The PDK used here is IHP SG13G2 with a modified .lib file: the timing, capacitance and power values were changed, while the .lef, .gds and wire RC files are unchanged. All results below are for the modified .lib, and differ from what the original PDK gives.

File: src/rtl/ddr_test_axil_master.sv
// AXI4-Lite initiator with one transaction in flight: cmd -> AW+W/B or AR/R -> rsp, 5-cycle minimum spacing, per-transaction timeout.
// Holds cmd_ready low until the response is consumed; optional counters under DDR_TEST_AXIL_MST_STATS_EN.
module ddr_test_axil_master #(
    parameter int ADDR_WIDTH     = 10,
    parameter int DATA_WIDTH     = 64,
    parameter int TIMEOUT_CYCLES = 1024
) (
    input  logic                    m_axi_aclk,
    input  logic                    m_axi_areset,
    input  logic                    cmd_valid,
    output logic                    cmd_ready,
    input  logic                    cmd_wr,
    input  logic [ADDR_WIDTH-1:0]   cmd_addr,
    input  logic [DATA_WIDTH-1:0]   cmd_wdata,
    input  logic [DATA_WIDTH/8-1:0] cmd_wstrb,
    output logic                    rsp_valid,
    input  logic                    rsp_ready,
    output logic [DATA_WIDTH-1:0]   rsp_rdata,
    output logic [1:0]              rsp_resp,
    output logic                    rsp_timeout,
    output logic [ADDR_WIDTH-1:0]   m_axi_awaddr,
    output logic [2:0]              m_axi_awprot,
    output logic                    m_axi_awvalid,
    input  logic                    m_axi_awready,
    output logic [DATA_WIDTH-1:0]   m_axi_wdata,
    output logic [DATA_WIDTH/8-1:0] m_axi_wstrb,
    output logic                    m_axi_wvalid,
    input  logic                    m_axi_wready,
    input  logic [1:0]              m_axi_bresp,
    input  logic                    m_axi_bvalid,
    output logic                    m_axi_bready,
    output logic [ADDR_WIDTH-1:0]   m_axi_araddr,
    output logic [2:0]              m_axi_arprot,
    output logic                    m_axi_arvalid,
    input  logic                    m_axi_arready,
    input  logic [DATA_WIDTH-1:0]   m_axi_rdata,
    input  logic [1:0]              m_axi_rresp,
    input  logic                    m_axi_rvalid,
    output logic                    m_axi_rready,
    output logic                    busy
`ifdef DDR_TEST_AXIL_MST_STATS_EN
    ,
    output logic [31:0]             wr_txn_cnt,
    output logic [31:0]             rd_txn_cnt,
    output logic [15:0]             err_cnt
`endif
);

    localparam int STRB_W = DATA_WIDTH / 8;
    localparam int CW     = (TIMEOUT_CYCLES < 2) ? 1 : $clog2(TIMEOUT_CYCLES + 1);
    localparam logic [CW-1:0] TMO = CW'(TIMEOUT_CYCLES);

    typedef enum logic [2:0] {
        IDLE    = 3'd0,
        WR      = 3'd1,
        WR_RESP = 3'd2,
        RD_ADDR = 3'd3,
        RD_DATA = 3'd4,
        RSP     = 3'd5
    } state_t;

    state_t                  state_q, state_d;
    logic                    cmd_ready_q, cmd_ready_d;
    logic                    busy_q, busy_d;
    logic [ADDR_WIDTH-1:0]   addr_q, addr_d;
    logic [DATA_WIDTH-1:0]   wdata_q, wdata_d;
    logic [STRB_W-1:0]       wstrb_q, wstrb_d;
    logic                    awvalid_q, awvalid_d;
    logic                    wvalid_q, wvalid_d;
    logic                    bready_q, bready_d;
    logic                    arvalid_q, arvalid_d;
    logic                    rready_q, rready_d;
    logic                    rsp_valid_q, rsp_valid_d;
    logic [DATA_WIDTH-1:0]   rsp_rdata_q, rsp_rdata_d;
    logic [1:0]              rsp_resp_q, rsp_resp_d;
    logic                    rsp_timeout_q, rsp_timeout_d;
    logic [CW-1:0]           tmo_cnt_q, tmo_cnt_d;
    logic                    expire;
    logic                    take_tmo;
    logic                    aw_done, w_done;

    always_comb begin
        state_d       = state_q;
        cmd_ready_d   = cmd_ready_q;
        addr_d        = addr_q;
        wdata_d       = wdata_q;
        wstrb_d       = wstrb_q;
        awvalid_d     = awvalid_q;
        wvalid_d      = wvalid_q;
        bready_d      = bready_q;
        arvalid_d     = arvalid_q;
        rready_d      = rready_q;
        rsp_valid_d   = rsp_valid_q;
        rsp_rdata_d   = rsp_rdata_q;
        rsp_resp_d    = rsp_resp_q;
        rsp_timeout_d = rsp_timeout_q;
        tmo_cnt_d     = tmo_cnt_q;
        expire        = 1'b0;
        take_tmo      = 1'b0;
        aw_done       = 1'b0;
        w_done        = 1'b0;

        // Saturating counter; expiry is the cycle in which it reaches the limit.
        if (TIMEOUT_CYCLES != 0 && state_q != IDLE && state_q != RSP) begin
            if (tmo_cnt_q != TMO) begin
                tmo_cnt_d = tmo_cnt_q + 1'b1;
            end
            expire = (tmo_cnt_d == TMO);
        end

        case (state_q)
            IDLE: begin
                cmd_ready_d = 1'b1;
                if (cmd_valid && cmd_ready_q) begin
                    addr_d      = cmd_addr;
                    wdata_d     = cmd_wdata;
                    wstrb_d     = cmd_wstrb;
                    cmd_ready_d = 1'b0;
                    tmo_cnt_d   = '0;
                    if (cmd_wr) begin
                        state_d   = WR;
                        awvalid_d = 1'b1;
                        wvalid_d  = 1'b1;
                    end else begin
                        state_d   = RD_ADDR;
                        arvalid_d = 1'b1;
                    end
                end
            end
            WR: begin
                aw_done = !awvalid_q || m_axi_awready;
                w_done  = !wvalid_q || m_axi_wready;
                if (awvalid_q && m_axi_awready) awvalid_d = 1'b0;
                if (wvalid_q && m_axi_wready)   wvalid_d  = 1'b0;
                if (aw_done && w_done) begin
                    state_d  = WR_RESP;
                    bready_d = 1'b1;
                end else if (expire) begin
                    take_tmo = 1'b1;
                end
            end
            WR_RESP: begin
                if (m_axi_bvalid) begin
                    bready_d      = 1'b0;
                    rsp_valid_d   = 1'b1;
                    rsp_rdata_d   = '0;
                    rsp_resp_d    = m_axi_bresp;
                    rsp_timeout_d = 1'b0;
                    state_d       = RSP;
                end else if (expire) begin
                    take_tmo = 1'b1;
                end
            end
            RD_ADDR: begin
                if (m_axi_arready) begin
                    arvalid_d = 1'b0;
                    rready_d  = 1'b1;
                    state_d   = RD_DATA;
                end else if (expire) begin
                    take_tmo = 1'b1;
                end
            end
            RD_DATA: begin
                if (m_axi_rvalid) begin
                    rready_d      = 1'b0;
                    rsp_valid_d   = 1'b1;
                    rsp_rdata_d   = m_axi_rdata;
                    rsp_resp_d    = m_axi_rresp;
                    rsp_timeout_d = 1'b0;
                    state_d       = RSP;
                end else if (expire) begin
                    take_tmo = 1'b1;
                end
            end
            RSP: begin
                // cmd_ready stays low for one IDLE cycle after the response is taken.
                if (rsp_ready) begin
                    rsp_valid_d = 1'b0;
                    state_d     = IDLE;
                end
            end
            default: begin
                state_d = IDLE;
            end
        endcase

        if (take_tmo) begin
            awvalid_d     = 1'b0;
            wvalid_d      = 1'b0;
            bready_d      = 1'b0;
            arvalid_d     = 1'b0;
            rready_d      = 1'b0;
            rsp_valid_d   = 1'b1;
            rsp_rdata_d   = '0;
            rsp_resp_d    = 2'b10;
            rsp_timeout_d = 1'b1;
            state_d       = RSP;
        end

        busy_d = (state_d != IDLE);
    end

    always_ff @(posedge m_axi_aclk) begin
        if (m_axi_areset) begin
            state_q       <= IDLE;
            cmd_ready_q   <= 1'b1;
            busy_q        <= 1'b0;
            addr_q        <= '0;
            wdata_q       <= '0;
            wstrb_q       <= '0;
            awvalid_q     <= 1'b0;
            wvalid_q      <= 1'b0;
            bready_q      <= 1'b0;
            arvalid_q     <= 1'b0;
            rready_q      <= 1'b0;
            rsp_valid_q   <= 1'b0;
            rsp_rdata_q   <= '0;
            rsp_resp_q    <= 2'b00;
            rsp_timeout_q <= 1'b0;
            tmo_cnt_q     <= '0;
        end else begin
            state_q       <= state_d;
            cmd_ready_q   <= cmd_ready_d;
            busy_q        <= busy_d;
            addr_q        <= addr_d;
            wdata_q       <= wdata_d;
            wstrb_q       <= wstrb_d;
            awvalid_q     <= awvalid_d;
            wvalid_q      <= wvalid_d;
            bready_q      <= bready_d;
            arvalid_q     <= arvalid_d;
            rready_q      <= rready_d;
            rsp_valid_q   <= rsp_valid_d;
            rsp_rdata_q   <= rsp_rdata_d;
            rsp_resp_q    <= rsp_resp_d;
            rsp_timeout_q <= rsp_timeout_d;
            tmo_cnt_q     <= tmo_cnt_d;
        end
    end

    assign cmd_ready     = cmd_ready_q;
    assign busy          = busy_q;
    assign rsp_valid     = rsp_valid_q;
    assign rsp_rdata     = rsp_rdata_q;
    assign rsp_resp      = rsp_resp_q;
    assign rsp_timeout   = rsp_timeout_q;
    assign m_axi_awaddr  = addr_q;
    assign m_axi_awprot  = 3'b000;
    assign m_axi_awvalid = awvalid_q;
    assign m_axi_wdata   = wdata_q;
    assign m_axi_wstrb   = wstrb_q;
    assign m_axi_wvalid  = wvalid_q;
    assign m_axi_bready  = bready_q;
    assign m_axi_araddr  = addr_q;
    assign m_axi_arprot  = 3'b000;
    assign m_axi_arvalid = arvalid_q;
    assign m_axi_rready  = rready_q;

`ifdef DDR_TEST_AXIL_MST_STATS_EN
    logic        is_wr_q, is_wr_d;
    logic [31:0] wr_txn_cnt_q, wr_txn_cnt_d;
    logic [31:0] rd_txn_cnt_q, rd_txn_cnt_d;
    logic [15:0] err_cnt_q, err_cnt_d;
    logic        rsp_hs;

    always_comb begin
        rsp_hs       = rsp_valid_q && rsp_ready;
        is_wr_d      = is_wr_q;
        wr_txn_cnt_d = wr_txn_cnt_q;
        rd_txn_cnt_d = rd_txn_cnt_q;
        err_cnt_d    = err_cnt_q;
        if (state_q == IDLE && cmd_valid && cmd_ready_q) begin
            is_wr_d = cmd_wr;
        end
        if (rsp_hs) begin
            if (is_wr_q) wr_txn_cnt_d = wr_txn_cnt_q + 32'd1;
            else         rd_txn_cnt_d = rd_txn_cnt_q + 32'd1;
            if (rsp_resp_q != 2'b00 && err_cnt_q != 16'hFFFF) begin
                err_cnt_d = err_cnt_q + 16'd1;
            end
        end
    end

    always_ff @(posedge m_axi_aclk) begin
        if (m_axi_areset) begin
            is_wr_q      <= 1'b0;
            wr_txn_cnt_q <= '0;
            rd_txn_cnt_q <= '0;
            err_cnt_q    <= '0;
        end else begin
            is_wr_q      <= is_wr_d;
            wr_txn_cnt_q <= wr_txn_cnt_d;
            rd_txn_cnt_q <= rd_txn_cnt_d;
            err_cnt_q    <= err_cnt_d;
        end
    end

    assign wr_txn_cnt = wr_txn_cnt_q;
    assign rd_txn_cnt = rd_txn_cnt_q;
    assign err_cnt    = err_cnt_q;
`endif

endmodule

File: config.mk
export PLATFORM = ihp-sg13g2
export DESIGN_NAME = ddr_test_axil_master
export DESIGN_NICKNAME = d
export VERILOG_FILES = /design/src/rtl/ddr_test_axil_master.sv
export SDC_FILE = /design/constraint.sdc
export NUM_CORES = 1
export LEC_CHECK = 0
export BUFFER_PORTS_ARGS = -buffer_cell sg13g2_buf_1
export CAP_MARGIN = 15
export CORE_ASPECT_RATIO = 1.2
export CORE_UTILIZATION = 45
export CTS_CLUSTER_DIAMETER = 60
export CTS_CLUSTER_SIZE = 6
export DETAILED_ROUTE_END_ITERATION = 6
export LIB_FILES = /design/modified/sg13g2_stdcell_typ_1p20V_25C.lib
export PLACE_DENSITY = 0.79
export SYNTH_ARGS = -nofsm -noshare
export SYNTH_HDL_FRONTEND = slang
export SYNTH_SLANG_ARGS = --single-unit
File: constraint.sdc
create_clock -name m_axi_aclk -period 1.9 [get_ports m_axi_aclk]
set_input_delay 0.095 -clock m_axi_aclk [delete_from_list [all_inputs] [get_ports m_axi_aclk]]
set_output_delay 0.095 -clock m_axi_aclk [all_outputs]
set_load 0.02 [all_outputs]
File: ihp-sg13g2_excerpts/config.mk
# From ihp-sg13g2/config.mk (excerpt)
# The design's config.mk overrides what is set with ?=.
export DONT_USE_CELLS += \
sg13g2_lgcp_1 \
sg13g2_sighold \
sg13g2_slgcp_1 \
sg13g2_dfrbp_2
export IO_PLACER_V ?= Metal2
export IO_PLACER_H ?= Metal3
export CORE_MARGIN ?= 17.5
export PLACE_DENSITY ?= 0.65
export MIN_ROUTING_LAYER    ?= Metal2
export MAX_ROUTING_LAYER    ?= Metal5
File: ihp-sg13g2_excerpts/tech.lef
# From ihp-sg13g2/lef/sg13g2_tech.lef (excerpt)
LAYER Metal1
  TYPE ROUTING ;
  DIRECTION HORIZONTAL ;
  PITCH 0.42 ;
  WIDTH 0.16 ;
END Metal1
LAYER Metal2
  TYPE ROUTING ;
  DIRECTION VERTICAL ;
  PITCH 0.48 ;
  WIDTH 0.20 ;
END Metal2
LAYER Metal3
  TYPE ROUTING ;
  DIRECTION HORIZONTAL ;
  PITCH 0.42 ;
  WIDTH 0.20 ;
END Metal3
LAYER Metal4
  TYPE ROUTING ;
  DIRECTION VERTICAL ;
  PITCH 0.48 ;
  WIDTH 0.20 ;
END Metal4
LAYER Metal5
  TYPE ROUTING ;
  DIRECTION HORIZONTAL ;
  PITCH 0.42 ;
  WIDTH 0.20 ;
END Metal5
# From ihp-sg13g2/lef/sg13g2_stdcell.lef (excerpt)
SITE CoreSite
  CLASS CORE ;
  SIZE 0.48 BY 3.78 ;
END CoreSite
File: ihp-sg13g2_excerpts/setRC.tcl
# From ihp-sg13g2/setRC.tcl (excerpt)
# Resistance in kohm and capacitance in pF, per um of wire. Final timing uses extracted values instead.
set_layer_rc -layer Metal2 -resistance 2.53519E-03 -capacitance 1.69121E-04
set_layer_rc -layer Metal3 -resistance 1.54329E-03 -capacitance 1.82832E-04
set_layer_rc -layer Metal4 -resistance 6.31424E-04 -capacitance 1.66454E-04
set_layer_rc -layer Metal5 -resistance 6.84051E-04 -capacitance 8.57431E-05
set_wire_rc -signal -resistance 2.07259E-03 -capacitance 1.73072E-04
set_wire_rc -clock -resistance 2.48603E-03 -capacitance 1.44812E-04
File: ihp-sg13g2_excerpts/modified/cells.lib
/* Modified .lib (not the original IHP SG13G2 values) */
/* Excerpt of the modified library that the flow read. It holds, for a selection of cell families,
   the type with the most total area after synthesis of the first run. It also covers part of the
   worst setup path after synthesis of the first run. Some of that path's arcs have their delay
   table, with only the index points near the path's slews and loads. Of an arc's conditions, only
   those that set its delay on the path are kept. Further tables are examples, with their first few
   index points only. Everything else is left out. */
/* /design/modified/sg13g2_stdcell_typ_1p20V_25C.lib (modified) */
library (sg13g2_stdcell_typ_1p20V_25C) {
  delay_model : table_lookup;
  capacitive_load_unit (1,pf);
  leakage_power_unit : "1pW";
  time_unit : "1ns";
  voltage_unit : "1V";
  nom_voltage : 1.2;
  power_lut_template (POWER_7x7ds1) {
    variable_1 : input_transition_time;
    variable_2 : total_output_net_capacitance;
  }
  lu_table_template (TIMING_DELAY_7x7ds1) {
    variable_1 : input_net_transition;
    variable_2 : total_output_net_capacitance;
  }
  power_lut_template (passive_POWER_7x1ds1) {
    variable_1 : input_transition_time;
  }
  cell (sg13g2_a21oi_1) {
    area : 9.072;
    cell_leakage_power : 62.9624;
    pin (Y) {
      direction : "output";
      function : "!((A1*A2)+B1)";
      internal_power () {
        related_pin : "B1";
        rise_power (POWER_7x7ds1) {
          index_1 ("0.0186, 0.0966");
          index_2 ("0.001, 0.0234, 0.039");
          values ( \
            "0.0014772, 0.00177194, 0.00174475", \
            "0.00143805, 0.00160801, 0.00163964" \
          );
        }
      }
    }
    pin (A1) {
      direction : "input";
      capacitance : 0.00313448;
    }
    pin (A2) {
      direction : "input";
      capacitance : 0.00317147;
    }
    pin (B1) {
      direction : "input";
      capacitance : 0.00299342;
    }
  }
  cell (sg13g2_a221oi_1) {
    area : 14.5152;
    pin (Y) {
      direction : "output";
      function : "!((A1*A2)+(B1*B2)+C1)";
      timing () {
        related_pin : "A1";
        timing_sense : negative_unate;
        timing_type : combinational;
        when : "(A2 * !B1 * !B2 * !C1)";
        cell_fall (TIMING_DELAY_7x7ds1) {
          index_1 ("0.0966, 0.174");
          index_2 ("0.001, 0.0234");
          values ( \
            "0.0612015, 0.135466", \
            "0.0782033, 0.162415" \
          );
        }
      }
    }
    pin (A1) {
      direction : "input";
      capacitance : 0.00308521;
    }
    pin (A2) {
      direction : "input";
      capacitance : 0.00312257;
    }
    pin (B1) {
      direction : "input";
      capacitance : 0.00304151;
    }
    pin (B2) {
      direction : "input";
      capacitance : 0.00314141;
    }
    pin (C1) {
      direction : "input";
      capacitance : 0.00297014;
    }
  }
  cell (sg13g2_and3_1) {
    area : 12.7008;
    cell_leakage_power : 118.796;
    pin (X) {
      direction : "output";
      function : "(A*B*C)";
      timing () {
        related_pin : "A";
        timing_sense : positive_unate;
        timing_type : combinational;
        cell_rise (TIMING_DELAY_7x7ds1) {
          index_1 ("0.0186, 0.0966");
          index_2 ("0.001, 0.0234");
          values ( \
            "0.0521422, 0.0959946", \
            "0.070586, 0.114734" \
          );
        }
      }
    }
    pin (A) {
      direction : "input";
      capacitance : 0.00228215;
    }
    pin (B) {
      direction : "input";
      capacitance : 0.00226297;
    }
    pin (C) {
      direction : "input";
      capacitance : 0.00227023;
    }
  }
  cell (sg13g2_buf_1) {
    area : 7.2576;
    cell_leakage_power : 47.4363;
    pin (X) {
      direction : "output";
      function : "A";
    }
    pin (A) {
      direction : "input";
      capacitance : 0.00287451;
    }
  }
  cell (sg13g2_buf_8) {
    area : 23.5872;
    pin (X) {
      direction : "output";
      function : "A";
      timing () {
        related_pin : "A";
        timing_sense : positive_unate;
        timing_type : combinational;
        cell_rise (TIMING_DELAY_7x7ds1) {
          index_1 ("0.0186, 0.0966, 0.174");
          index_2 ("0.001, 0.1872");
          values ( \
            "0.0324048, 0.0746524", \
            "0.0543335, 0.0972631", \
            "0.0686001, 0.112668" \
          );
        }
      }
    }
    pin (A) {
      direction : "input";
      capacitance : 0.0108785;
    }
  }
  cell (sg13g2_dfrbpq_1) {
    area : 48.9888;
    cell_leakage_power : 321.625;
    pin (Q) {
      direction : "output";
      function : "IQ";
      timing () {
        related_pin : "CLK";
        timing_sense : non_unate;
        timing_type : rising_edge;
        cell_rise (TIMING_DELAY_7x7ds1) {
          index_1 ("0.0186, 0.0966");
          index_2 ("0.001, 0.0234");
          values ( \
            "0.140681, 0.1994", \
            "0.174495, 0.233732" \
          );
        }
      }
    }
    pin (CLK) {
      direction : "input";
      capacitance : 0.00376676;
      internal_power () {
        rise_power (passive_POWER_7x1ds1) {
          index_1 ("0.0186, 0.0966, 0.174");
          values ( \
            "0.0135876, 0.0131124, 0.0131449" \
          );
        }
      }
    }
    pin (D) {
      direction : "input";
      capacitance : 0.00193068;
    }
    pin (RESET_B) {
      direction : "input";
      capacitance : 0.00691786;
    }
    ff (IQ,IQN) {
      clear : "RESET_B'";
      clocked_on : "CLK";
      next_state : "D";
    }
  }
  cell (sg13g2_inv_1) {
    area : 5.4432;
    cell_leakage_power : 34.0217;
    pin (Y) {
      direction : "output";
      function : "!(A)";
      timing () {
        related_pin : "A";
        timing_sense : negative_unate;
        timing_type : combinational;
        cell_rise (TIMING_DELAY_7x7ds1) {
          index_1 ("0.0186, 0.0966, 0.174");
          index_2 ("0.001, 0.0234");
          values ( \
            "0.0115162, 0.0475423", \
            "0.0223067, 0.0713322", \
            "0.0276972, 0.0901768" \
          );
        }
      }
    }
    pin (A) {
      direction : "input";
      capacitance : 0.00286745;
    }
  }
  cell (sg13g2_mux2_1) {
    area : 18.144;
    cell_leakage_power : 123.169;
    pin (X) {
      direction : "output";
      function : "(!S*A0)+(S*A1)";
      timing () {
        related_pin : "A0";
        timing_sense : positive_unate;
        timing_type : combinational;
        cell_rise (TIMING_DELAY_7x7ds1) {
          index_1 ("0.0186, 0.0966, 0.174");
          index_2 ("0.001, 0.0234, 0.039");
          values ( \
            "0.0738744, 0.139909, 0.181417", \
            "0.107082, 0.173428, 0.215026", \
            "0.12968, 0.196861, 0.238592" \
          );
        }
      }
    }
    pin (A0) {
      direction : "input";
      capacitance : 0.00386496;
    }
    pin (A1) {
      direction : "input";
      capacitance : 0.00400961;
    }
    pin (S) {
      direction : "input";
      capacitance : 0.00701993;
    }
  }
  cell (sg13g2_nand2_1) {
    area : 7.2576;
    cell_leakage_power : 38.1854;
    pin (Y) {
      direction : "output";
      function : "!(A*B)";
      internal_power () {
        related_pin : "B";
        rise_power (POWER_7x7ds1) {
          index_1 ("0.0186, 0.0966");
          index_2 ("0.001, 0.0234, 0.039");
          values ( \
            "0.00191815, 0.00206323, 0.00203896", \
            "0.00176814, 0.00192937, 0.00193448" \
          );
        }
      }
    }
    pin (A) {
      direction : "input";
      capacitance : 0.0034054;
    }
    pin (B) {
      direction : "input";
      capacitance : 0.00351418;
    }
  }
  cell (sg13g2_nand3_1) {
    area : 9.072;
    pin (Y) {
      direction : "output";
      function : "!(A*B*C)";
      timing () {
        related_pin : "B";
        timing_sense : negative_unate;
        timing_type : combinational;
        cell_fall (TIMING_DELAY_7x7ds1) {
          index_1 ("0.0186, 0.0966, 0.174");
          index_2 ("0.001, 0.0234, 0.039");
          values ( \
            "0.0453176, 0.160347, 0.239397", \
            "0.0674058, 0.189605, 0.269055", \
            "0.0819714, 0.216419, 0.297256" \
          );
        }
      }
    }
    pin (A) {
      direction : "input";
      capacitance : 0.00339813;
    }
    pin (B) {
      direction : "input";
      capacitance : 0.0035512;
    }
    pin (C) {
      direction : "input";
      capacitance : 0.00351542;
    }
  }
  cell (sg13g2_nor2_1) {
    area : 7.2576;
    pin (Y) {
      direction : "output";
      function : "!(A+B)";
      timing () {
        related_pin : "A";
        timing_sense : negative_unate;
        timing_type : combinational;
        cell_fall (TIMING_DELAY_7x7ds1) {
          index_1 ("0.0186, 0.0966");
          index_2 ("0.001, 0.0234, 0.039");
          values ( \
            "0.0228838, 0.0697601, 0.101244", \
            "0.0468074, 0.112155, 0.145986" \
          );
        }
      }
    }
    pin (A) {
      direction : "input";
      capacitance : 0.00316231;
    }
    pin (B) {
      direction : "input";
      capacitance : 0.00303582;
    }
  }
  cell (sg13g2_nor3_1) {
    area : 9.072;
    cell_leakage_power : 49.4437;
    pin (Y) {
      direction : "output";
      function : "!(A+B+C)";
    }
    pin (A) {
      direction : "input";
      capacitance : 0.00313142;
    }
    pin (B) {
      direction : "input";
      capacitance : 0.00314315;
    }
    pin (C) {
      direction : "input";
      capacitance : 0.00301471;
    }
  }
  cell (sg13g2_o21ai_1) {
    area : 9.072;
    cell_leakage_power : 91.1808;
    pin (Y) {
      direction : "output";
      function : "!((A1+A2)*B1)";
      timing () {
        related_pin : "A1";
        timing_sense : negative_unate;
        timing_type : combinational;
        cell_rise (TIMING_DELAY_7x7ds1) {
          index_1 ("0.0186, 0.0966");
          index_2 ("0.001, 0.0234");
          values ( \
            "0.0554784, 0.18561", \
            "0.0791391, 0.212507" \
          );
        }
      }
    }
    pin (A1) {
      direction : "input";
      capacitance : 0.00394471;
    }
    pin (A2) {
      direction : "input";
      capacitance : 0.0039085;
    }
    pin (B1) {
      direction : "input";
      capacitance : 0.00375527;
    }
  }
  cell (sg13g2_or2_1) {
    area : 9.072;
    cell_leakage_power : 45.958;
    pin (X) {
      direction : "output";
      function : "(A+B)";
      timing () {
        related_pin : "A";
        timing_sense : positive_unate;
        timing_type : combinational;
        cell_rise (TIMING_DELAY_7x7ds1) {
          index_1 ("0.0186, 0.0966");
          index_2 ("0.001, 0.0234");
          values ( \
            "0.0360747, 0.0782982", \
            "0.0598595, 0.102418" \
          );
        }
      }
    }
    pin (A) {
      direction : "input";
      capacitance : 0.0033575;
    }
    pin (B) {
      direction : "input";
      capacitance : 0.00312408;
    }
  }
  cell (sg13g2_tiehi) {
    area : 7.2576;
    cell_leakage_power : 34.259;
    pin (L_HI) {
      direction : "output";
      function : "1";
    }
  }
  cell (sg13g2_xor2_1) {
    area : 14.5152;
    cell_leakage_power : 121.979;
    pin (X) {
      direction : "output";
      function : "(A^B)";
      timing () {
        related_pin : "A";
        timing_sense : non_unate;
        timing_type : combinational;
        cell_rise (TIMING_DELAY_7x7ds1) {
          index_1 ("0.0186, 0.0966");
          index_2 ("0.001, 0.0234");
          values ( \
            "0.0499173, 0.162067", \
            "0.0742387, 0.190202" \
          );
        }
      }
    }
    pin (A) {
      direction : "input";
      capacitance : 0.00775611;
    }
    pin (B) {
      direction : "input";
      capacitance : 0.00693307;
    }
  }
}
(results with the modified .lib)
**Word-level counts from Yosys, hierarchy flattened**

Cells that the tools add are included.

- Register bits: 171
- Input port bits: 160

- Add/sub/neg operators: 1
- Eq/ne operators: 20
- Muxes and demuxes: 52
- Reductions and logical operators: 29

Operators by type and width:

| cell | number |
|---|---|
| 2-to-1 mux 64 bit | 2 |
| case mux 64 bit (2 select lines) | 1 |
| 2-to-1 mux 11 bit | 5 |
| 2-to-1 mux 1 bit | 23 |
| 2-to-1 mux 3 bit | 7 |
| != test 2 bit, second input constant | 9 |
| case mux 3 bit (6 select lines) | 1 |
| AND reduction 4 bit | 4 |
| != test 3 bit, second input constant | 4 |
| case mux 1 bit (2 select lines) | 6 |
| AND reduction 3 bit | 4 |
| adder 11 x 1 -> 11 bit, second input constant | 1 |
| equality test 11 bit, second input constant | 1 |
| != test 11 bit, second input constant | 1 |
| nonzero test 2 bit | 5 |
| nonzero test 3 bit | 3 |
| 2-to-1 mux 2 bit | 4 |
| equality test 3 x 2 -> 1 bit, second input constant | 2 |
| equality test 3 bit, second input constant | 2 |
| logical AND 1 bit | 5 |
| case mux 1 bit (4 select lines) | 1 |
| case mux 2 bit (2 select lines) | 1 |
| nonzero test 4 bit | 1 |
| equality test 3 x 1 -> 1 bit, second input constant | 1 |
| 6 further kinds | 8 |

**Depth between registers and ports, before layout**

Gate-level depths: netlist of the first run.

- Word-level depth: 10
- Mapped depth: 9

**Worst setup path after synthesis of the first run**

No wires, ideal clock.

- Path kind: register to register
- Start: reg tmo_cnt_q[1]
- End: reg state_q[1]
- Library setup time: 0.106 ns
- Arrival time: 0.848 ns
- Data required time: 1.794 ns
- Path slack: 0.947 ns
- Stages on the path, launching flop included: 8
- Period minus slack after synthesis: 0.953 ns
- Cells stage by stage: dfrbpq_1 > nand3_1 > nor2_2 > a221oi_1 > nor4_2 > buf_8 > buf_8 > nor2_1

- Longest elaborated chain between the ends: 9
- Elaborated cells on any way between the ends: 13

Ends and longest elaborated chain:

| what | RTL line | text |
|---|---|---|
| from (decl) | 77 | `logic [CW-1:0] tmo_cnt_q, tmo_cnt_d;` |
| from (signal assigned) | 237 | `tmo_cnt_q <= tmo_cnt_d;` |
| adder 11 x 1 -> 11 bit / != test 11 bit (equally long branches) | 106, 105 |  |
| 2-to-1 mux 11 bit * | 105 | `if (tmo_cnt_q != TMO) begin` |
| 2-to-1 mux 11 bit * | 104 | `if (TIMEOUT_CYCLES != 0 && state_q != IDLE && state_q != RSP) begin` |
| equality test 11 bit * | 108 | `expire = (tmo_cnt_d == TMO);` |
| 2-to-1 mux 1 bit * | 104 |  |
| 2-to-1 mux 1 bit * | -- |  |
| 2-to-1 mux 1 bit, on equally long branches | -- |  |
| case mux 1 bit (4 select lines) * | 111 | `case (state_q)` |
| 2-to-1 mux 3 bit * | 187 | `if (take_tmo) begin` |
| to (signal assigned) | 222 | `state_q <= state_d;` |
| to (decl) | 62 | `state_t state_q, state_d;` |

Mark *: on every way between the ends. The rest lies on a longest branch, timed or not. The select of a mux whose other input is x is not followed.
A chain may end at the register's enable or synchronous reset.

**Worst setup path in the final report of the first run**

- Start: reg tmo_cnt_q[0]
- End: reg rsp_rdata_q[35], in the netlist rsp_rdata[35]

- Longest elaborated chain between the ends: 9
- Elaborated cells on any way between the ends: 13

Ends and longest elaborated chain:

| what | RTL line | text |
|---|---|---|
| adder 11 x 1 -> 11 bit / != test 11 bit (equally long branches) | 106, 105 |  |
| 2-to-1 mux 11 bit * | 105 |  |
| 2-to-1 mux 11 bit * | 104 |  |
| equality test 11 bit * | 108 |  |
| 2-to-1 mux 1 bit * | 104 |  |
| 2-to-1 mux 1 bit * | -- |  |
| 2-to-1 mux 1 bit, on equally long branches | -- |  |
| case mux 1 bit (4 select lines) * | 111 |  |
| OR reduction 2 bit (no source line) * | -- |  |
| to (signal assigned) | 234 | `rsp_rdata_q <= rsp_rdata_d;` |
| to (decl) | 74 | `logic [DATA_WIDTH-1:0] rsp_rdata_q, rsp_rdata_d;` |

Marked as above.

**Use of the excerpt's cells after synthesis of the first run**

Instances and area:

| library cell | number | area (µm²) |
|---|---|---|
| dfrbpq_1 | 171 | 8,377.1 |
| a21oi_1 | 165 | 1,496.9 |
| nand2_1 | 175 | 1,270.1 |
| nor3_1 | 73 | 662.3 |
| nor2_1 | 79 | 573.4 |
| buf_1 | 55 | 399.2 |
| inv_1 | 71 | 386.5 |
| buf_8 | 8 | 188.7 |
| o21ai_1 | 16 | 145.2 |
| mux2_1 | 5 | 90.7 |
| nand3_1 | 8 | 72.6 |
| and3_1 | 5 | 63.5 |
| a221oi_1 | 4 | 58.1 |
| xor2_1 | 4 | 58.1 |
| or2_1 | 2 | 18.1 |
| tiehi | 1 | 7.3 |
| types not in the excerpt (18) | 72 | 763.7 |
| total | 914 | 14,631.2 |

**Worst setup path after synthesis of the first run, arc by arc**

No wires, ideal clock.

- Path kind: register to register
- Launch clock arrival: 0.0000 ns

Arcs:

| library cell | arc | edges | input slew (ns) | load (pF) | cell delay (ns) | output arrival (ns) |
|---|---|---|---|---|---|---|
| dfrbpq_1 | CLK -> Q | rise -> rise | 0.0000 | 0.0206 | 0.1838 | 0.1838 |
| nand3_1 | B -> Y | rise -> fall | 0.0830 | 0.0118 | 0.1216 | 0.3054 |
| nor2_2 | A -> Y | fall -> rise | 0.1076 | 0.0260 | 0.1346 | 0.4400 |
| a221oi_1 | A1 -> Y | rise -> fall | 0.1177 | 0.0061 | 0.0832 | 0.5232 |
| nor4_2 | A -> Y | fall -> rise | 0.0679 | 0.0111 | 0.1709 | 0.6940 |
| buf_8 | A -> X | rise -> rise | 0.1413 | 0.0806 | 0.0812 | 0.7752 |
| buf_8 | A -> X | rise -> rise | 0.0330 | 0.0456 | 0.0466 | 0.8219 |
| nor2_1 | A -> Y | rise -> fall | 0.0212 | 0.0019 | 0.0257 | 0.8475 |

- Arrival time: 0.8475 ns
- Data required time: 1.7942 ns
- Path slack: 0.9467 ns

(results with the modified .lib)
==> flow_summary.yaml, run 1 <==
outcome:
  status: "finished, violations left"
  failed_checks: "max-fanout violations"
clock_network:
  clk_path_buf_depth: 3
  clock-sinks: 171
  cts_tree: "built"
  postCtsSetupBuffers: 0
  cts.htree.levels: 5
  clockRootBuffer: "buf_8"
  clk-insertion-delay-late_ns: 0.22
  cts_buffers: 49
  clk_pin_slew_ns: 0.02
floorplan:
  fp-row-count: 51
  dieArea_mm2: 0.04641
  tap_cells: 0
  core_mm2: 0.03165
  die-height_um: 232.5
  initial_utilization_pct: 46.23
  fp.dieW_um: 199.6
  num_io_pins: 333
run:
  cap_violations: 0
sta:
  max-slew-margin-rel_pct: 82.88
  rsz0062_at_grt: "no"
  fin_ws_ns: 0.5104
  tightest_slew_ns: 0.4292
  finalSetupViolCount: 0
  fmax_ghz: 0.7196
  finalHoldViolCount: 0
  drv_fanout: 1
  fin_crit_ns: 1.390
  clock_skew_ns: 0.006432
  fin_crit_sh_pct: 73.14
  fin_tns_setup_ns: 0
  drv_slew: 0
drt:
  metal2_length_um: 19220
  drt-initial-drc-count: 537
  first_pass_iters: 4
  wire_per_inst_um: 25.50
  ant_nets: 0
  vias: 8325
  drc: 0
  viasPerCell: 5.326
  wl_metal3_um: 18430
  wl_metal4_um: 2169
  postRouteWirelength_um: 39860
logic_synthesis:
  synthMuxAreaShare_pct: 0.7565
  syn_avg_cell_area_um2: 16.01
  yosys.area_share.simple_pct: 21.14
  synth_xor_area_share_pct: 0.4960
  netlist_area_mm2: 0.01463
  yosysWarnings: 1
  synth_comb_area_leader: "simple AND/OR/NAND/NOR gates"
  synthCells: 914
  yosysUniqueCellTypes: 34
  ys_seq_area_share_pct: 57.25
  synth_compound_area_share_pct: 12.10
  ys_ff_latch: 171
  synth_flop_cell: "dfrbpq_1"
finish:
  syn_to_final_growth_pct: 44.10
  drive_above_1_share_pct: 4.798
  nets: 1714
  antennaDiodeCount: 0
min_path:
  whs_path_depth: 3
  hp-start: "cmd_wdata[7]"
  hold_path_class: "input pin to flip-flop"
  hold_end: "m_axi_wdata[7]"
critical_path:
  start_kind: "flip-flop"
  worstReg2RegEnd: "rsp_rdata[35]"
  r2r_start: "tmo_cnt_q[0]"
  cp_max_fo: 8
  path_class: "flip-flop to flip-flop"
  slowest_stage: "nor4_2"
  required_ns: 2.02
  r2r_cells: 7
  r2r_slack_ns: 0.51
  cp_cell_sequence: "nand3_1 > nor2_2 > a221oi_1 > nor4_2 > buf_2 > buf_1 > nor2_1"
  worstPathArrival_ns: 1.51
  cpPeakStageDelay_ns: 0.39
  endpoint_kind: "flip-flop"
global_route:
  grt_overflow: 0
  grt_use_total_pct: 11.23
  grt_max_degree: 17
  antenna_found_initial: 0
  grt_pass1_vias: 8569
  grt_pass1_wl_um: 59980
placement:
  detailed_place_hpwl_um: 28430
  port-buffer-count: 326
  dp_slack_ns: 0.4264
  gp_congestion: 0.6255
power:
  vdd_drop_max_v: 0.01452
  power.density_mw_per_mm2: 656.3
  finalPower_uw: 13840
  p_leak_uw: 0.4551
## metrics by stage
stage | hold slack (ns) | cells | util, % | instance area [um2]
global route | 0.01428 | 1563 | 66.62 | 21080
finish | 0.02050 | 1563 | 66.62 | 21080
global placement | 0.2136 | 1422 | 57.37 | 18160
detailed placement | 0.2154 | 1422 | 57.37 | 18160
CTS | 0.0007487 | 1563 | 66.62 | 21080
floorplan | 0.1786 | 1089 | - | 15900
## cell usage in the layout, fill, tap and decap left out, types with 2 or more instances in the layout
master / instances
xor2_1: 4
nand2_1: 175
a22oi_1: 3
inv_1: 71
nor2b_1: 3
dlygate4sd3_1: 81
or2_1: 2
nor4_1: 2
nor2_1: 79
nand3_1: 8
nand3b_1: 5
o21ai_1: 16
nor3_1: 73
tielo: 6
and3_1: 5
and2_1: 6
a21o_1: 3
buf_8: 33
buf_2: 14
nor2_2: 7
tiehi: 171
a21oi_1: 165
a221oi_1: 4
mux2_1: 5
dfrbpq_1: 171
nand2b_1: 8
buf_1: 416
and4_1: 3
buf_16: 16
## logic make-up after synthesis
family                    Yosys count
muxes                               6
xor gates and xnor gates            5
DFF                               171
buffers and inverters             158
and+or+nand+nor                   381
other                               2
AOI/OAI and AO/OA                 191
## routing by layer
| layer | part of all wire (%) | track usage (%) | vias up |
|---|---|---|---|
| Metal1 | - | - | 4221 |
| Metal2 | 48 | 26.48 | 3844 |
| Metal3 | 46 | 18.13 | 254 |
| Metal4 | 5.4 | 1.100 | 6 |
| Metal5 | 0.095 | 0 | - |
## worst max-delay path: cells and delay by family, from the launching register on
| kind | cells | cell delay, ns |
|---|---|---|
| AOI/OAI and AO/OA | 1 | 0.10 |
| buffers and inverters | 2 | 0.22 |
| DFF | 1 | 0.21 |
| and+or+nand+nor | 4 | 0.76 |
## worst max path at each step
stage | to | start | depth (start not counted) | slack, ns
2_1_floorplan | state_q[1] | tmo_cnt_q[1] | 7 | 0.95
5_1_grt | rsp_rdata[33] | tmo_cnt_q[0] | 7 | 0.35
4_1_cts | rsp_rdata[11] | tmo_cnt_q[0] | 7 | 0.44
6_report | rsp_rdata[35] | tmo_cnt_q[0] | 7 | 0.51
3_5_place_dp | rsp_rdata[35] | tmo_cnt_q[0] | 7 | 0.43
3_3_place_gp | rsp_rdata[43] | tmo_cnt_q[0] | 7 | 0.53
## power by group
| group | internal, uW | switching (uW) | total [uW] |
|---|---|---|---|
| clock network | 2840 | 1430 | 4270 |
| registers | 6880 | 240 | 7120 |
| logic | 777 | 1670 | 2450 |
## synth_stat cells, types with 6 or more instances
master | instances | share of area, %
buf_2 | 24 | 1.5
buf_1 | 55 | 2.7
o21ai_1 | 16 | 0.99
dfrbpq_1 | 171 | 57
nand2_1 | 175 | 8.7
nand2b_1 | 8 | 0.50
nor2_2 | 7 | 0.52
and2_1 | 6 | 0.37
nor2_1 | 79 | 3.9
inv_1 | 71 | 2.6
nor3_1 | 73 | 4.5
a21oi_1 | 165 | 10
buf_8 | 8 | 1.3
nand3_1 | 8 | 0.50
## state kept, by name (all words and copies together) (netlist names), 2 cells and up
| signal | flops |
|---|---|
| rsp_resp | 2 |
| state_q | 3 |
| m_axi_araddr | 10 |
| tmo_cnt_q | 11 |
| m_axi_wstrb | 8 |
| rsp_rdata | 64 |
| m_axi_wdata | 64 |
## final cells by class
type | instances | area [um2]
Multi-Input combinational cell | 583 | 5048
Clock buffer | 60 | 1604
Tie cell | 177 | 1285
Timing Repair Buffer | 501 | 4384
Sequential cell | 171 | 8377
Inverter | 71 | 386.5
Fill cell | 1488 | 10560
## repair_timing
item | in CTS | in global routing
endpoints found under the hold margin | 81 | 0
hold buffers | 81 | 0
gates resized for setup | 0 | 0
(Power assumes the default switching activity.)
==> run 2: changes to the inputs <==
--- a/config.mk
+++ b/config.mk
@@ -13,7 +13,7 @@
 export CTS_CLUSTER_SIZE = 6
 export DETAILED_ROUTE_END_ITERATION = 6
 export LIB_FILES = /design/modified/sg13g2_stdcell_typ_1p20V_25C.lib
-export PLACE_DENSITY = 0.79
+export PLACE_DENSITY = 0.82
 export SYNTH_ARGS = -nofsm -noshare
 export SYNTH_HDL_FRONTEND = slang
 export SYNTH_SLANG_ARGS = --single-unit
==> constraint.sdc (replaced) <==
create_clock -name m_axi_aclk -period 1.2 [get_ports m_axi_aclk]
set_input_delay 0.06 -clock m_axi_aclk [delete_from_list [all_inputs] [get_ports m_axi_aclk]]
set_output_delay 0.06 -clock m_axi_aclk [all_outputs]
set_load 0.02 [all_outputs]
(results with the modified .lib)
==> run 2 against run 1 <==
Net effect: the flow still finishes with violations (max-fanout violations); total power grew 62%; cell count grew 5.1%; wire length grew 18%; global-route usage grew 1.2 points; via count grew 14%; non-clock buffer count grew 79; critical endpoint is now rsp_rdata[22]; largest power group unchanged.
==> flow_summary.yaml, run 2 (same netlist as run 1, synthesis figures left out) <==
clock_network:
  clk_path_buf_depth: 3
  cts.htree.levels: 5
  clockRootBuffer: "buf_8"
  clk-insertion-delay-late_ns: 0.23
  clock-sinks: 171
  clk_pin_slew_ns: 0.02
  cts_buffers: 49
  cts_tree: "built"
global_route:
  grt_pass1_vias: 8907
  grt_use_total_pct: 12.42
  grt_pass1_wl_um: 66110
  antenna_found_initial: 0
  grt_overflow: 0
  grt_max_degree: 17
critical_path:
  path_common_cell: "buf_1"
  slowest_stage: "dfrbpq_1"
  cp_cell_sequence: "buf_1 > nand3b_1 > a21o_2 > buf_8 > buf_1 > nor3_1 > a21oi_1 > nor2_1"
  path_buf_inv: 3
  required_ns: 1.30
  path_class: "flip-flop to flip-flop"
  endpoint_kind: "flip-flop"
  cp_top_family: "simple AND/OR/NAND/NOR gates"
  start_kind: "flip-flop"
  cpPeakStageDelay_ns: 0.21
  cp_max_fo: 8
  worstPathArrival_ns: 1.23
drt:
  drc: 0
  postRouteWirelength_um: 47200
  drt-initial-drc-count: 865
  ant_nets: 0
  viasPerCell: 5.756
  first_pass_iters: 5
  vias: 9451
  wire_per_inst_um: 28.74
power:
  p_comb_share_pct: 19.2
  p_leak_uw: 0.4312
  power.density_mw_per_mm2: 1010
  p_sw_uw: 5571
  share_seq_of_total_power_pct: 50.3
  pwr-share-clk_pct: 30.5
  switching_share_pct: 24.82
  vdd_drop_max_v: 0.01211
  intPower_uw: 16870
  finalPower_uw: 22440
placement:
  gp_congestion: 0.6211
  detailed_place_hpwl_um: 29000
  dp.cells: 1444
  port-buffer-count: 326
sta:
  drv_fanout: 1
  drv_slew: 0
  fin_crit_sh_pct: 94.05
  fmax_ghz: 0.8860
  hold-worst-slack_ns: 0.02920
  finalSetupViolCount: 0
  clock_skew_ns: 0.01625
  finalHoldViolCount: 0
  tightest_slew_ns: 0.2413
  fin_tns_setup_ns: 0
  max-slew-margin-rel_pct: 90.37
  fin_crit_ns: 1.129
outcome:
  failed_checks: "max-fanout violations"
  status: "finished, violations left"
run:
  cap_violations: 0
floorplan:
  fp.dieW_um: 199.6
  dieArea_mm2: 0.04641
  core_mm2: 0.03165
  initial_utilization_pct: 46.23
  die-height_um: 232.5
  tap_cells: 0
  num_io_pins: 333
  fp-row-count: 51
finish:
  utilization_pct: 70.24
  fillers: 1345
  antennaDiodeCount: 0
  multi_input_area_mm2: 0.005049
  final_cell_mix: "buf_1, nand2_1, tiehi"
  seq_area_mm2: 0.008379
  nets: 1793
  final_common_cell: "buf_1"
  drive_above_1_share_pct: 5.786
  final_cells: 1642
  syn_to_final_growth_pct: 51.92
min_path:
  hold_path_class: "input pin to flip-flop"
## run 2: changes by cell type in the layout (fill, tap and decap cells not counted), sizes merged
cell,before,now
dlygate4sd3,81,137
buf,480,503
## run 2: cell type report
class / count / share of cell area, %
clock buffer: 60 / 7.216
timing repair buffer: 580 / 24.86
multi-input combinational: 583 / 22.72
inverter: 71 / 1.739
sequential: 171 / 37.69
tie: 177 / 5.779
## run 2: metrics by stage
stage               cell area [um2]  setup slack (ns)
global placement              18370            0.1362
detailed placement            18370            0.1042
floorplan                     15900            0.2467
global route                  22230          -0.05899
finish                        22230           0.07139
CTS                           21980           0.09955
## run 2: power groups by stage
stage          clock [uW]  combinational [uW]  sequential [uW]
6_report             6840                4310            11300
5_1_grt              7170                4630            11300
4_1_cts              6820                4020            11300
3_5_place_dp            0                3740            11300
3_3_place_gp            0                3660            11300
2_1_floorplan           0                2040            11600
## run 2: per-layer routing
layer	wire length, um	vias to the layer above	GRT usage [%]
Metal5	19	-	0
Metal1	-	4379	-
Metal2	23240	4443	31.87
Metal4	4281	6	0.8113
Metal3	19660	623	18.31
## run 2: worst paths after layout
check	to	cells after the start	slack, ns	startpoint
hold / removal	rsp_rdata[36]	5	0.03	m_axi_rdata[36]
setup reg to reg	rsp_rdata[22]	8	0.07	state_q[1]
setup / recovery	rsp_rdata[22]	8	0.07	state_q[1]
hold reg to reg	m_axi_wdata[30]	2	0.25	m_axi_wdata[30]
## run 2: repair_timing
action,in CTS,in global routing
hold endpoints to repair,124,14
setup buffers,0,1
gates resized for setup,0,5
endpoints found under the setup margin,0,33
hold buffers,123,14
## run 2: worst reg2reg max path, delay by kind of cell (launching register included)
family	cells	stage delay [ns]
AOI/OAI and AO/OA	2	0.22
DFF	1	0.21
buffers and inverters	3	0.24
and+or+nand+nor	3	0.32
==> run 3: changes to the inputs <==
--- a/config.mk
+++ b/config.mk
@@ -5,6 +5,7 @@
 export SDC_FILE = /design/constraint.sdc
 export NUM_CORES = 1
 export LEC_CHECK = 0
+export ABC_AREA = 1
 export BUFFER_PORTS_ARGS = -buffer_cell sg13g2_buf_1
 export CAP_MARGIN = 15
 export CORE_ASPECT_RATIO = 1.2
@@ -13,7 +14,7 @@
 export CTS_CLUSTER_SIZE = 6
 export DETAILED_ROUTE_END_ITERATION = 6
 export LIB_FILES = /design/modified/sg13g2_stdcell_typ_1p20V_25C.lib
-export PLACE_DENSITY = 0.82
+export PLACE_DENSITY = 0.83
 export SYNTH_ARGS = -nofsm -noshare
 export SYNTH_HDL_FRONTEND = slang
 export SYNTH_SLANG_ARGS = --single-unit
(results with the modified .lib)
==> run 3 against run 2 <==
Net effect: the run still ends with max-fanout violations unresolved; clock-buffer cell count is the same; combinational power grew 32%; cell count grew 0.73%; synthesized cell count shrank 0.11%; clock skew shrank 0.0073 ns; fmax shrank 2.6%; global-route usage grew 0.30 points; total power grew 13%; critical path type unchanged; utilization grew 0.74 points; area after synthesis shrank 1.6%; critical path depth grew 7; sequential power grew 12%.
==> flow_summary.yaml, run 3 <==
outcome:
  status: "finished, violations left"
  failed_checks: "max-fanout violations"
floorplan:
  fp-row-count: 51
  initial_utilization_pct: 45.92
  num_io_pins: 333
  core_mm2: 0.03137
  dieArea_mm2: 0.04581
  fp.dieW_um: 198.3
  die-height_um: 231.0
  tap_cells: 0
sta:
  fin_tns_setup_ns: 0
  fin_crit_ns: 1.159
  max-slew-margin-rel_pct: 89.46
  fin_crit_sh_pct: 96.54
  fmax_ghz: 0.8632
  tightest_slew_ns: 0.2642
  finalSetupViolCount: 0
  finalHoldViolCount: 0
  drv_slew: 0
  drv_fanout: 1
  hold-worst-slack_ns: 0.01871
  clock_skew_ns: 0.008924
drt:
  metal2_length_um: 20950
  ant_nets: 0
  wl_metal4_um: 3880
  highest_layer: "Metal5"
  postRouteWirelength_um: 45080
  first_pass_iters: 5
  wl_metal3_um: 20190
  vias: 9187
  drc: 0
  drt-initial-drc-count: 899
  viasPerCell: 5.554
  wire_per_inst_um: 27.26
logic_synthesis:
  synthCells: 913
  synth_most_common_cell: "a21oi_1"
  netlist_area_mm2: 0.01440
  yosysWarnings: 1
  synth.cells.most_frequent: "a21oi_1, inv_1, dfrbpq_1, o21ai_1, and2_1"
  synth_top_area_share_pct: 58.16
  yosysUniqueCellTypes: 27
  ys_ff_latch: 171
  syn_avg_cell_area_um2: 15.78
  yosysTopAreaCell: "dfrbpq_1"
  synth_flop_cell: "dfrbpq_1"
  synth_area_leaders: "dfrbpq_1, a21oi_1, inv_1"
  ys_seq_area_share_pct: 58.16
placement:
  dp.cells: 1455
  placed_area_mm2: 0.01839
  gp_congestion: 0.6516
  port-buffer-count: 326
  detailed_place_hpwl_um: 28660
power:
  share_seq_of_total_power_pct: 50.4
  switching_share_pct: 26.64
  p_sw_uw: 6728
  pwr-share-clk_pct: 27.1
  p_leak_uw: 0.4447
  intPower_uw: 18530
  vdd_drop_max_v: 0.01100
  finalPower_uw: 25260
  power.density_mw_per_mm2: 1134
  p_comb_share_pct: 22.5
finish:
  nets: 1805
  drive_above_1_share_pct: 6.046
  final_common_cell: "buf_1"
  syn_to_final_growth_pct: 54.58
  antennaDiodeCount: 0
  final_cells: 1654
  final_cell_mix: "buf_1, a21oi_1, inv_1"
  final_cell_area_mm2: 0.02227
  fillers: 1206
global_route:
  grt_pass1_vias: 8858
  grt_max_degree: 17
  grt_pass1_wl_um: 66110
  antenna_found_initial: 0
  grt_use_total_pct: 12.72
  grt_overflow: 0
critical_path:
  required_ns: 1.32
  cp_cell_sequence: "nand3_1 > nor2_2 > a21oi_1 > a21oi_1 > and2_1 > nand2_1 > a21oi_1 > and2_1 > a21oi_2 > buf_8 > buf_8 > buf_8 > buf_2 > buf_8 > and2_1"
  cp_top_family: "simple AND/OR/NAND/NOR gates"
  worstPathArrival_ns: 1.28
  path_buf_inv: 5
  path_class: "flip-flop to flip-flop"
  endpoint_kind: "flip-flop"
  slowest_stage: "dfrbpq_2"
  cp_max_fo: 8
  cpPeakStageDelay_ns: 0.19
  start_kind: "flip-flop"
  path_common_cell: "buf_8"
clock_network:
  cts.htree.levels: 5
  cts_buffers: 49
  clk_path_buf_depth: 3
  clk_pin_slew_ns: 0.02
  cts_tree: "built"
  clockRootBuffer: "buf_8"
  clk-insertion-delay-late_ns: 0.23
  clock-sinks: 171
run:
  cap_violations: 0
min_path:
  hold_path_class: "input pin to flip-flop"
run 3: worst register-to-register path, stage delays in order, from the launching register on:
cell and delay [ns]:
dfrbpq_2 0.19, nand3_1 0.13, nor2_2 0.09, a21oi_1 0.04
a21oi_1 0.06, and2_1 0.05, nand2_1 0.04, a21oi_1 0.05
and2_1 0.07, a21oi_2 0.06, buf_8 0.05, buf_8 0.04
buf_8 0.04, buf_2 0.05, buf_8 0.05, and2_1 0.04
run 3: final timing paths:
check / startpoint / endpoint / slack [ns] / cells past startpoint
max: state_q[1] / rsp_rdata[34] / 0.04 / 15
max reg2reg: state_q[1] / rsp_rdata[34] / 0.04 / 15
min reg2reg: m_axi_rready / m_axi_rready / 0.27 / 2
min: m_axi_rdata[18] / rsp_rdata[18] / 0.02 / 4
run 3: final cells by class:
type	instances	area [um2]	share of cell area, %
Sequential cell	171	8388	37.67
Tie cell	177	1285	5.769
Inverter	177	970.7	4.360
Clock buffer	60	1604	7.203
Timing Repair Buffer	582	5590	25.11
Multi-Input combinational cell	487	4429	19.89
run 3: power by group through the flow:
| stage | registers [uW] | clock network [uW] | logic, uW |
|---|---|---|---|
| 6_report | 12700 | 6830 | 5690 |
| 5_1_grt | 12800 | 7130 | 6150 |
| 4_1_cts | 12600 | 6830 | 5370 |
| 3_5_place_dp | 12700 | 0 | 5030 |
| 3_3_place_gp | 12600 | 0 | 4900 |
| 2_1_floorplan | 13300 | 0 | 2260 |
run 3: kinds of logic after synthesis:
family	count (synthesis)	share of synthesized area [%]
AO/OA/AOI/OAI	332	21.07
buffers and inverters	253	11.15
flip-flops	171	58.16
AND/OR/NAND/NOR	152	9.220
XOR/XNOR	3	0.3023
other	2	0.1008
run 3: layer usage:
layer / GRT usage [%] / up-vias
Metal1: - / 4346
Metal2: 31.38 / 4177
Metal3: 19.63 / 650
Metal4: 1.080 / 14
Metal5: 0 / -
run 3: per-stage QoR:
step / utilization [%] / setup WS, ns
after floorplan: - / 0.1765
after global placement: 58.59 / 0.06432
after detailed placement: 58.61 / 0.01192
after CTS: 70.65 / 0.0008074
after global routing: 70.98 / -0.01591
final: 70.98 / 0.04146
run 3: repair_timing:
item / CTS / global route
endpoints found under the setup margin: 0 / 40
hold endpoints to repair: 133 / 2
resized for setup: 0 / 19
setup buffers: 0 / 4
hold buffers: 133 / 2
